===== config.mk =====
export PLATFORM = ihp-sg13g2
export DESIGN_NAME = uart_tx_sched
export DESIGN_NICKNAME = d
export VERILOG_FILES = /design/src/rtl/uart_pkg.sv /design/src/rtl/uart_tx_sched.sv
export SDC_FILE = /design/constraint.sdc
export NUM_CORES = 1
export LEC_CHECK = 0
export ABC_AREA = 1
export BUFFER_PORTS_ARGS = -buffer_cell sg13g2_buf_2
export CORE_MARGIN = 20
export CORE_UTILIZATION = 48
export CTS_BUF_LIST = sg13g2_buf_4
export DETAILED_ROUTE_END_ITERATION = 8
export PLACE_DENSITY = 0.79
export SLEW_MARGIN = 10
export SYNTH_ARGS = -nofsm -noshare
export SYNTH_HDL_FRONTEND = slang
export SYNTH_SLANG_ARGS = --single-unit

===== constraint.sdc =====
create_clock -name Clk -period 1.4 [get_ports Clk]
set_input_delay 0 -clock Clk [delete_from_list [all_inputs] [get_ports Clk]]
set_output_delay 0 -clock Clk [all_outputs]
set_load 0.01 [all_outputs]

===== src/rtl/uart_pkg.sv =====
// Shared definitions for the UART transmit scheduler: FSM states and FIFO flag positions.
package uart_pkg;

   typedef enum logic [2:0] {
      StIdle,
      StFetch,
      StCapture,
      StLoad,
      StHold,
      StWaitTx,
      StGap
   } tx_state_e;

   localparam int unsigned FIFO_EMPTY_BIT  = 0;
   localparam int unsigned FIFO_FULL_BIT   = 1;
   localparam int unsigned FIFO_AFULL_BIT  = 2;
   localparam int unsigned FIFO_AEMPTY_BIT = 3;

endpackage


===== src/rtl/uart_tx_sched.sv =====
// Pops bytes from the TX FIFO into the shift register one at a time, with an inter-frame gap,
// a wrapping frame counter and a registered TX-threshold interrupt.
module uart_tx_sched
   import uart_pkg::*;
#(
   parameter int unsigned GAP_CYCLES = 2,
   parameter int unsigned CNT_WIDTH  = 16
) (
   input  logic                 Clk,
   input  logic                 Reset,
   input  logic                 Enable,
   input  logic                 Irq_En,
   input  logic [3:0]           Fifo_Status,
   input  logic [7:0]           Fifo_Data,
   output logic                 Fifo_Read,
   input  logic                 Tx_Ready,
   output logic                 Tx_Load,
   output logic [7:0]           Tx_Data,
   output logic                 Tx_Irq,
   output logic                 Idle,
   output logic [CNT_WIDTH-1:0] Frame_Count
);

   localparam int unsigned GapW = (GAP_CYCLES < 1) ? 1 : $clog2(GAP_CYCLES + 1);
   localparam logic [GapW-1:0]      GapLoad = GapW'(GAP_CYCLES);
   localparam logic [GapW-1:0]      GapOne  = GapW'(1);
   localparam logic [CNT_WIDTH-1:0] CntOne  = CNT_WIDTH'(1);

   tx_state_e            state_q, state_d;
   logic [GapW-1:0]      gap_q, gap_d;
   logic [7:0]           tx_data_q;
   logic [CNT_WIDTH-1:0] frame_cnt_q;
   logic                 irq_q;
   logic                 unused_status;

   assign unused_status = ^{Fifo_Status[FIFO_FULL_BIT], Fifo_Status[FIFO_AFULL_BIT]};

   always_comb begin
      state_d   = state_q;
      gap_d     = gap_q;
      Fifo_Read = 1'b0;
      Tx_Load   = 1'b0;
      unique case (state_q)
         StIdle: begin
            if (Enable && !Fifo_Status[FIFO_EMPTY_BIT] && Tx_Ready) state_d = StFetch;
         end
         StFetch: begin
            Fifo_Read = 1'b1;
            state_d   = StCapture;
         end
         StCapture: state_d = StLoad;
         StLoad: begin
            Tx_Load = 1'b1;
            state_d = StHold;
         end
         // Transmitter may still show ready here; it drops within a cycle of the load.
         StHold: state_d = StWaitTx;
         StWaitTx: begin
            if (Tx_Ready) begin
               if (GAP_CYCLES == 0) begin
                  state_d = StIdle;
               end else begin
                  gap_d   = GapLoad;
                  state_d = StGap;
               end
            end
         end
         StGap: begin
            gap_d = gap_q - GapOne;
            if (gap_q <= GapOne) state_d = StIdle;
         end
         default: state_d = StIdle;
      endcase
   end

   always_ff @(posedge Clk) begin
      if (Reset) begin
         state_q     <= StIdle;
         gap_q       <= '0;
         tx_data_q   <= 8'h00;
         frame_cnt_q <= '0;
         irq_q       <= 1'b0;
      end else begin
         state_q <= state_d;
         gap_q   <= gap_d;
         irq_q   <= Irq_En & Fifo_Status[FIFO_AEMPTY_BIT];
         if (state_q == StCapture) tx_data_q <= Fifo_Data;
         if (state_q == StLoad) frame_cnt_q <= frame_cnt_q + CntOne;
      end
   end

   assign Tx_Data     = tx_data_q;
   assign Tx_Irq      = irq_q;
   assign Frame_Count = frame_cnt_q;
   assign Idle        = (state_q == StIdle) && Fifo_Status[FIFO_EMPTY_BIT] && Tx_Ready;

endmodule


==> results.tsv, run 1 <==
stage	metric	value	unit
die	row cnt	18	
timing	final max-slew violation count	0	
timing	Final period util	0.925	
routing	number of vias in the routed layout	1317	
worst_setup_path	Crit path arrival time	1.39	ns
timing	Worst Clk Skew	0.00274	ns
worst_setup_path	CP Launch Type	register	
routing	post-route ant nets	0	
synth	mux cell area share after synthesis	0	
finish	share of layout cells above drive strength 1	0.242	
global_route	Global Route Usage Sum	0.0571	
global_route	vias in the first global route	1285	
clocking	worst-case clock buffer depth	2	
synth	main combinational cell family by area after synthesis	simple AND/OR/NAND/NOR gates	
pwr	Pwr Density	470	nW/um^2
finish	final cell count without fillers	265	
finish	Fillers	231	
synth	post-synthesis cell area	2580	sq um
die	tap cell count	0	
die	Core Region	4960	sq um
timing	Final min period	1.29	ns
clocking	CTS tree	done	
global_route	pin count of the biggest net entering global routing	9	
die	Die X	113	microns
worst_setup_path	worst-path cell chain	nand2_2, nor3_2, nand4_1, nor3_2, nand3_1, nor3_2, nand3_1, nand2b_2, nor2b_2	
timing	post-route setup TNS	0	ns
global_route	GR Layer Usage Metal3	0.0810	
synth	post-synthesis compound-gate area fraction	0.0879	
timing	pins over their fanout limit	0	
die	Starting Density	0.520	
worst_setup_path	slowest library cell on the worst path	dfrbpq_1	
worst_setup_path	cell mode on critical path	nor3_2	
global_route	Remaining Overflow, GRT	0	
placement	worst slack at placement	0.00264	ns
worst_hold_path	hold crit path type	in2reg	
global_route	GR Util Metal4	0	
finish	Antenna diodes	0	
routing	Via density	4.97	
clocking	H-tree levels	3	
placement	Post-Place Cells	241	
routing	iteration count of the initial detailed-routing pass	4	
synth	Synth Register Bits	30	
clocking	CTS root buffer	buf_4	
synth	post-synth cell types	21	
routing	final wirelength	5040	microns
synth	XOR/XNOR Fraction of Synth Area	0	
timing	final setup vio count	0	
pwr	VDD IR max	5.17	mV
finish	Syn-to-layout area delta	39.3	%
timing	fmax	772	MHz
worst_setup_path	CP Class	reg2reg	
placement	Port Buf Inserts	42	
job	max_cap viols	0	
synth	sequential area share after synthesis	0.570	
clocking	CTS Sinks	30	
pwr	Total Power	1.69	mW
synth	total number of yosys warnings	1	
global_route	GRT Metal2 Usage	0.157	
global_route	busiest grt layer	Metal2	
finish	Post-Layout Inst Area	3590	sq um
worst_setup_path	WP data required	1.50	ns
finish	commonest non-fill, non-tap cell in the layout	buf_2	
die	Die Y-Extent	113	microns
timing	Relative slew margins	0.839	
timing	Final Hold Vio Count	0	
finish	most frequent cells in the layout	42 x buf_2, 30 x tiehi, 29 x dfrbpq_1	
worst_setup_path	max incr delay on CP	0.20	ns
worst_setup_path	Critical Path Sink Type	register	
placement	RePlAce Congestion	0.495	
synth	simple-gate share of the synthesized area	0.261	
timing	Setup WS post-layout	0.105	ns
clocking	Clock transition at path regs	0.04	ns
pwr	Leakage	107	nW
finish	FF+latch area	1470	sq um
routing	DRT iter0 DRCs	95	
timing	RSZ-0062 raised after global routing	no	
die	area of the die	12800	sq um
placement	DP HPWL	3840	microns
routing	drt drc	0	
finish	area of the multi-input gates	918	sq um
timing	worst slew pin tran	0.404	ns
finish	Post-layout nets	282	
clocking	total CTS buffers	9	
die	I/O Pins	45	
synth	syn_area_per_cell	15.8	sq um
synth	Post-synth top flop	dfrbpq_1	
placement	Placed Area	3240	sq um
global_route	initial antenna violation count	0	
status	outcome	finished, final reports clean	
synth	Post-Synthesis Cells	163	
worst_setup_path	Register-to-Register Setup Slack	0.11	ns
global_route	first-pass GRT wire length	7730	microns
worst_setup_path	crit-path max FO	3	
routing	routed len/inst	19.0	microns
clocking	clock latency on the worst-skew pair	0.21	ns
-- synthesized netlist by cell type, types with 2 or more instances --
cell type,n,share of area
nor2b_1,4,0.014
and3_1,2,0.0098
dfrbpq_1,30,0.57
nand4_1,3,0.013
inv_1,25,0.053
nand3_1,4,0.014
a21oi_1,15,0.053
o21ai_1,10,0.035
buf_1,4,0.011
nand2_1,9,0.025
nor3_2,3,0.019
inv_2,2,0.0056
nor3_1,23,0.081
nor2_1,22,0.062
-- cell families after synthesis --
family / Yosys count
AND/OR/NAND/NOR: 75
buffers and inverters: 32
flip-flops: 30
AO/OA/AOI/OAI: 25
other: 1
-- path summary, 6_finish.rpt --
path | to | from | cells after the start
setup / recovery | Frame_Count[15]$_SDFFE_PP0P_ | Frame_Count[1]$_SDFFE_PP0P_ | 9
hold / removal | state_q[0]$_SDFFE_PP0P_ | Tx_Ready | 4
setup reg to reg | Frame_Count[15]$_SDFFE_PP0P_ | Frame_Count[1]$_SDFFE_PP0P_ | 9
hold reg to reg | Frame_Count[14]$_SDFFE_PP0P_ | Frame_Count[14]$_SDFFE_PP0P_ | 2
-- power breakdown --
| group | switching, mW | total, mW | internal [mW] |
|---|---|---|---|
| clock network | 0.196 | 0.435 | 0.239 |
| registers | 0.00366 | 1.17 | 1.17 |
| logic | 0.0396 | 0.0807 | 0.0411 |
| total | 0.240 | 1.69 | 1.45 |
-- state kept, by name, indices dropped and copies added, names as in the netlist --
name and count:
Tx_Data 8, Frame_Count 16, gap_q 2, Tx_Irq 1, state_q 3
-- timing repair --
item,CTS,global route
gates resized for setup,2,2
setup endpoints to repair,2,4
setup buffers,0,2
hold endpoints to repair,14,0
hold buffers,11,0
cloned,0,0
pin swaps,1,1
-- worst max-delay path: cells and delay by family (launching register included) --
| family | cells | cell delay (ns) |
|---|---|---|
| simple gates | 9 | 0.98 |
| flops | 1 | 0.20 |
-- per-stage QoR --
step / hold slack, ns / utilization
after floorplan: 0.0799 / -
after global placement: 0.162 / 0.652
after CTS: 0.0477 / 0.720
final: 0.0529 / 0.724
after global routing: 0.0462 / 0.724
after detailed placement: 0.165 / 0.652
-- per-layer routing --
layer / vias up / wire length (microns)
Metal4: 0 / 95
Metal2: 569 / 2940
Metal1: 728 / -
Metal3: 20 / 2010
Metal5: - / 0
-- final cells by class --
| class | instances | share of cell area |
|---|---|---|
| clock buffer | 9 | 0.0363 |
| timing repair buffer | 67 | 0.193 |
| inverter | 27 | 0.0419 |
| multi-input combinational | 100 | 0.255 |
| sequential | 30 | 0.409 |
| clock inverter | 2 | 0.00303 |
| tie | 30 | 0.0606 |
Note: power is estimated with default switching activity, not from simulation.
==> inputs of run 2 (changes only) <==
- CTS_CLUSTER_SIZE: not set -> 4
- REMOVE_ABC_BUFFERS: not set -> 1
==> results.tsv, run 2 (synthesis results as in run 1) <==
stage	metric	value	unit	change
timing	Relative slew margins	0.920		+0.0815
finish	Fillers	249		+7.8%
worst_setup_path	Crit path arrival time	1.41	ns	+0.02 ns
finish	share of layout cells above drive strength 1	0.245		+0.00384
clocking	clock latency on the worst-skew pair	0.22	ns	about the same
finish	Syn-to-layout area delta	39.9	%	
global_route	pin count of the biggest net entering global routing	9		unchanged
worst_setup_path	crit-path max FO	5		+2
global_route	initial antenna violation count	0		unchanged
routing	drt drc	0		unchanged
routing	DRT iter0 DRCs	101		+6.3%
clocking	CTS Sinks	30		unchanged
finish	commonest non-fill, non-tap cell in the layout	buf_2		
worst_setup_path	CP Launch Type	register		
worst_hold_path	hold crit path type	in2reg		
die	Starting Density	0.520		unchanged
finish	Post-layout nets	286		+1.4%
routing	routed len/inst	18.7	microns	-1.7%
routing	Metal4 routed WL	49	microns	-48%
placement	Port Buf Inserts	42		unchanged
die	Die X	113	microns	unchanged
timing	final setup vio count	0		unchanged
clocking	CTS root buffer	buf_4		
finish	flip-flop count of the largest register after layout	16		unchanged
global_route	Global Route Usage Sum	0.0570		-0.0000822
routing	wl on Metal2	3090	microns	+5.0%
die	Core Region	4960	sq um	unchanged
routing	number of vias in the routed layout	1304		-0.99%
clocking	H-tree levels	3		unchanged
global_route	Remaining Overflow, GRT	0		unchanged
finish	Antenna diodes	0		unchanged
pwr	Pwr Density	466	nW/um^2	-0.79%
worst_setup_path	Critical Path Sink Type	register		
timing	RSZ-0062 raised after global routing	yes		
global_route	first-pass GRT wire length	7570	microns	-2.0%
timing	minimum hold slack	0.0356	ns	-0.0173 ns
timing	pins over their fanout limit	0		unchanged
routing	Via density	4.85		-2.5%
placement	DP HPWL	3830	microns	-0.24%
clocking	CTS tree	done		
timing	Final min period	1.31	ns	+0.0108 ns
die	tap cell count	0		unchanged
worst_setup_path	WP data required	1.50	ns	about the same
placement	worst slack at placement	0.0580	ns	+0.0554 ns
job	max_cap viols	0		unchanged
timing	Final Hold Vio Count	0		unchanged
timing	Worst Clk Skew	0.00273	ns	-0.00000966 ns
global_route	vias in the first global route	1234		-4.0%
timing	Setup WS post-layout	0.0944	ns	-0.0108 ns
routing	routed wl Metal3	1880	microns	-6.6%
timing	worst slew pin tran	0.200	ns	-0.204 ns
die	Die Y-Extent	113	microns	unchanged
clocking	Clock transition at path regs	0.04	ns	about the same
status	outcome	finished, final reports clean		
worst_setup_path	CP Class	reg2reg		
placement	RePlAce Congestion	0.494		-0.32%
clocking	total CTS buffers	9		unchanged
timing	fmax	766	MHz	-0.83%
timing	Final period util	0.933		+0.00772
routing	final wirelength	5030	microns	-0.26%
routing	iteration count of the initial detailed-routing pass	6		+2
die	I/O Pins	45		unchanged
pwr	Leakage	104	nW	-3.5%
die	row cnt	18		unchanged
finish	most frequent cells in the layout	42 x buf_2, 30 x tiehi, 28 x dfrbpq_1		
pwr	VDD IR max	5.47	mV	+5.8%
routing	post-route ant nets	0		unchanged
die	area of the die	12800	sq um	unchanged
timing	final max-slew violation count	0		unchanged
clocking	worst-case clock buffer depth	2		unchanged
-- run 2: final timing paths --
| path | cells after the start | slack, ns | endpoint | from |
|---|---|---|---|---|
| setup / recovery | 9 | 0.09 | Frame_Count[15]$_SDFFE_PP0P_ | state_q[0]$_SDFFE_PP0P_ |
| hold / removal | 4 | 0.04 | state_q[0]$_SDFFE_PP0P_ | Tx_Ready |
| setup reg to reg | 9 | 0.09 | Frame_Count[15]$_SDFFE_PP0P_ | state_q[0]$_SDFFE_PP0P_ |
| hold reg to reg | 2 | 0.31 | gap_q[0]$_SDFFE_PP0P_ | gap_q[0]$_SDFFE_PP0P_ |
-- run 2: cell type report --
class | instances | area, sq um | share of cell area
Clock inverter | 2 | 10.9 | 0.00302
Clock buffer | 9 | 131 | 0.0362
Inverter | 27 | 151 | 0.0417
Tie cell | 30 | 218 | 0.0603
Sequential cell | 30 | 1470 | 0.408
Multi-Input combinational cell | 100 | 936 | 0.259
Timing Repair Buffer | 71 | 691 | 0.191
-- run 2: timing repair --
item,CTS,global route
endpoints found under the hold margin,13,0
setup buffers,0,3
resized for setup,0,8
hold buffers,11,0
setup endpoints to repair,0,7
-- run 2: per-layer routing --
| metal | share of wire | up-vias | GRT usage |
|---|---|---|---|
| Metal5 | 0.0034 | - | 0 |
| Metal2 | 0.61 | 541 | 0.160 |
| Metal1 | - | 739 | - |
| Metal4 | 0.0097 | 5 | 0 |
| Metal3 | 0.37 | 19 | 0.0790 |
-- run 2: metrics by stage --
step | instances | setup TNS [ns] | cell area [sq um] | utilization | power, mW
after floorplan | 187 | -0.0194 | 2740 | - | 1.21
after global placement | 244 | 0 | 3230 | 0.650 | 1.24
after detailed placement | 244 | 0 | 3230 | 0.650 | 1.24
after CTS | 266 | 0 | 3550 | 0.715 | 1.69
after global routing | 269 | -0.146 | 3610 | 0.727 | 1.74
final | 269 | 0 | 3610 | 0.727 | 1.68
-- run 2: critical path, stage by stage (launching register included) --
cell and delay (ns):
dfrbpq_1 0.23, inv_2 0.07, nor3_2 0.10, nand4_1 0.16, nor3_2 0.13, nand3_1 0.12
nor3_2 0.10, nand3_1 0.13, nand2b_2 0.05, nor2b_2 0.09
-- run 2: report_power, final --
group          internal, mW  switching (mW)
sequential             1.17         0.00350
combinational        0.0399          0.0395
clock                 0.238           0.192
total                  1.45           0.235
==> inputs of run 3 (changes only) <==
- ABC_CLOCK_PERIOD_IN_PS: not set -> 1170
- clock period: 1.4 -> 1.17 ns (I/O delays scaled with it)
==> results.tsv, run 3 (synthesis results as in run 1) <==
stage	metric	value	unit	change
clocking	total CTS buffers	9		unchanged
timing	final max-slew violation count	0		unchanged
pwr	Total Power	2.03	mW	+21%
routing	drt drc	0		unchanged
die	Die X	113	microns	unchanged
clocking	CTS tree	done		
die	Starting Density	0.520		unchanged
timing	Setup WS post-layout	-0.0795	ns	-0.174 ns
worst_setup_path	Critical Path Sink Type	register		
worst_setup_path	CP Class	reg2reg		
routing	number of vias in the routed layout	1338		+2.6%
worst_setup_path	Crit path arrival time	1.36	ns	-0.05 ns
timing	worst slew pin tran	0.190	ns	-0.00935 ns
worst_hold_path	hold crit path type	in2reg		
worst_setup_path	CP Launch Type	register		
timing	minimum hold slack	0.00918	ns	-0.0264 ns
placement	Port Buf Inserts	42		unchanged
pwr	Leakage	93.3	nW	-10%
timing	Relative slew margins	0.924		+0.00373
timing	final setup vio count	4		+4
finish	flip-flop count of the largest register after layout	16		unchanged
finish	Antenna diodes	0		unchanged
pwr	VDD IR max	4.17	mV	-24%
timing	pins over their fanout limit	0		unchanged
routing	iteration count of the initial detailed-routing pass	4		-2
clocking	Clock transition at path regs	0.04	ns	about the same
worst_setup_path	crit-path max FO	2		-3
timing	RSZ-0062 raised after global routing	yes		
timing	Worst Clk Skew	0.00549	ns	+0.00277 ns
clocking	worst-case clock buffer depth	2		unchanged
status	failing checks	negative setup slack		
placement	DP HPWL	3950	microns	+3.2%
finish	Syn-to-layout area delta	45.6	%	
finish	commonest non-fill, non-tap cell in the layout	buf_2		
die	Core Region	4960	sq um	unchanged
timing	Final min period	1.25	ns	-0.0561 ns
global_route	Global Route Usage Sum	0.0629		+0.00592
placement	worst slack at placement	-0.143	ns	-0.201 ns
global_route	first-pass GRT wire length	8450	microns	+11%
finish	share of layout cells above drive strength 1	0.285		+0.0393
routing	post-route ant nets	0		unchanged
finish	most frequent cells in the layout	46 x buf_2, 30 x tiehi, 27 x dfrbpq_1		
clocking	clock latency on the worst-skew pair	0.22	ns	about the same
finish	final core utilization	0.757		+0.0296
placement	Post-Place Cells	254		+4.1%
status	outcome	finished, violations left		
job	max_cap viols	0		unchanged
timing	Final Hold Vio Count	0		unchanged
clocking	CTS root buffer	buf_4		
clocking	H-tree levels	3		unchanged
clocking	CTS Sinks	30		unchanged
routing	routed len/inst	19.2	microns	+2.9%
die	row cnt	18		unchanged
die	I/O Pins	45		unchanged
routing	final wirelength	5400	microns	+7.5%
finish	final cell count without fillers	281		+4.5%
global_route	vias in the first global route	1391		+13%
timing	Final period util	1.07		+0.135
timing	fmax	800	MHz	+4.5%
die	area of the die	12800	sq um	unchanged
die	Die Y-Extent	113	microns	unchanged
worst_setup_path	WP data required	1.28	ns	-0.22 ns
die	tap cell count	0		unchanged
routing	Via density	4.76		-1.8%
placement	RePlAce Congestion	0.494		about the same
global_route	Remaining Overflow, GRT	0		unchanged
finish	Post-layout nets	298		+4.2%
global_route	initial antenna violation count	0		unchanged
global_route	pin count of the biggest net entering global routing	9		unchanged
pwr	Pwr Density	540	nW/um^2	+16%
routing	DRT iter0 DRCs	81		-20%
-- run 3: changes by cell type in the layout (fill, tap and decap cells not counted), sizes merged --
| cell | change |
|---|---|
| buf | +12 |
-- run 3: final timing paths --
kind | from | end | slack (ns) | cells after the start
worst min-delay path | Reset | gap_q[1]$_SDFFE_PP0P_ | 0.009 | 3
worst min register to register | Frame_Count[14]$_SDFFE_PP0P_ | Frame_Count[14]$_SDFFE_PP0P_ | 0.32 | 2
worst max-delay path | state_q[1]$_SDFFE_PP0P_ | Frame_Count[15]$_SDFFE_PP0P_ | -0.08 | 9
worst max register to register | state_q[1]$_SDFFE_PP0P_ | Frame_Count[15]$_SDFFE_PP0P_ | -0.08 | 9
-- run 3: where the power goes --
| part | switching (mW) | internal, mW |
|---|---|---|
| Sequential | 0.00292 | 1.40 |
| Clock | 0.240 | 0.285 |
| Combinational | 0.0523 | 0.0505 |
-- run 3: worst max-delay path, cell delays in order, from the launching register on --
cell and delay, ns:
dfrbpq_2 0.20, inv_2 0.04, nor3_2 0.10, nand4_1 0.18, nor3_2 0.13, nand3_1 0.12
nor3_2 0.11, nand3_1 0.13, nand2b_2 0.05, nor2b_2 0.09
-- run 3: cell type report --
cell class | count | area [sq um]
multi-input combinational | 100 | 967
clock buffer | 9 | 131
sequential | 30 | 1480
clock inverter | 2 | 10.9
fill | 257 | 1210
inverter | 27 | 154
timing repair buffer | 83 | 802
tie | 30 | 218
-- run 3: what timing repair did --
item                                    4_1_cts  5_1_grt
resized for setup                             5       15
pin swaps                                     4        5
hold endpoints to repair                     12        0
setup buffers                                 4        2
hold buffers                                 11        0
endpoints found under the setup margin        7       14
-- run 3: metrics by stage --
| stage | setup TNS (ns) | area (sq um) |
|---|---|---|
| after detailed placement | -0.590 | 3320 |
| after CTS | -0.264 | 3700 |
| after global routing | -0.765 | 3760 |
| after global placement | -0.397 | 3320 |
| final | -0.203 | 3760 |
| after floorplan | -0.757 | 2740 |
-- run 3: per-layer routing --
layer,routed length [microns],share of wire,vias up,global-route usage
Metal2,3250,0.60,551,0.172
Metal3,2010,0.37,27,0.0902
Metal4,140,0.026,0,0
Metal1,-,-,760,-
Metal5,0,0,-,0
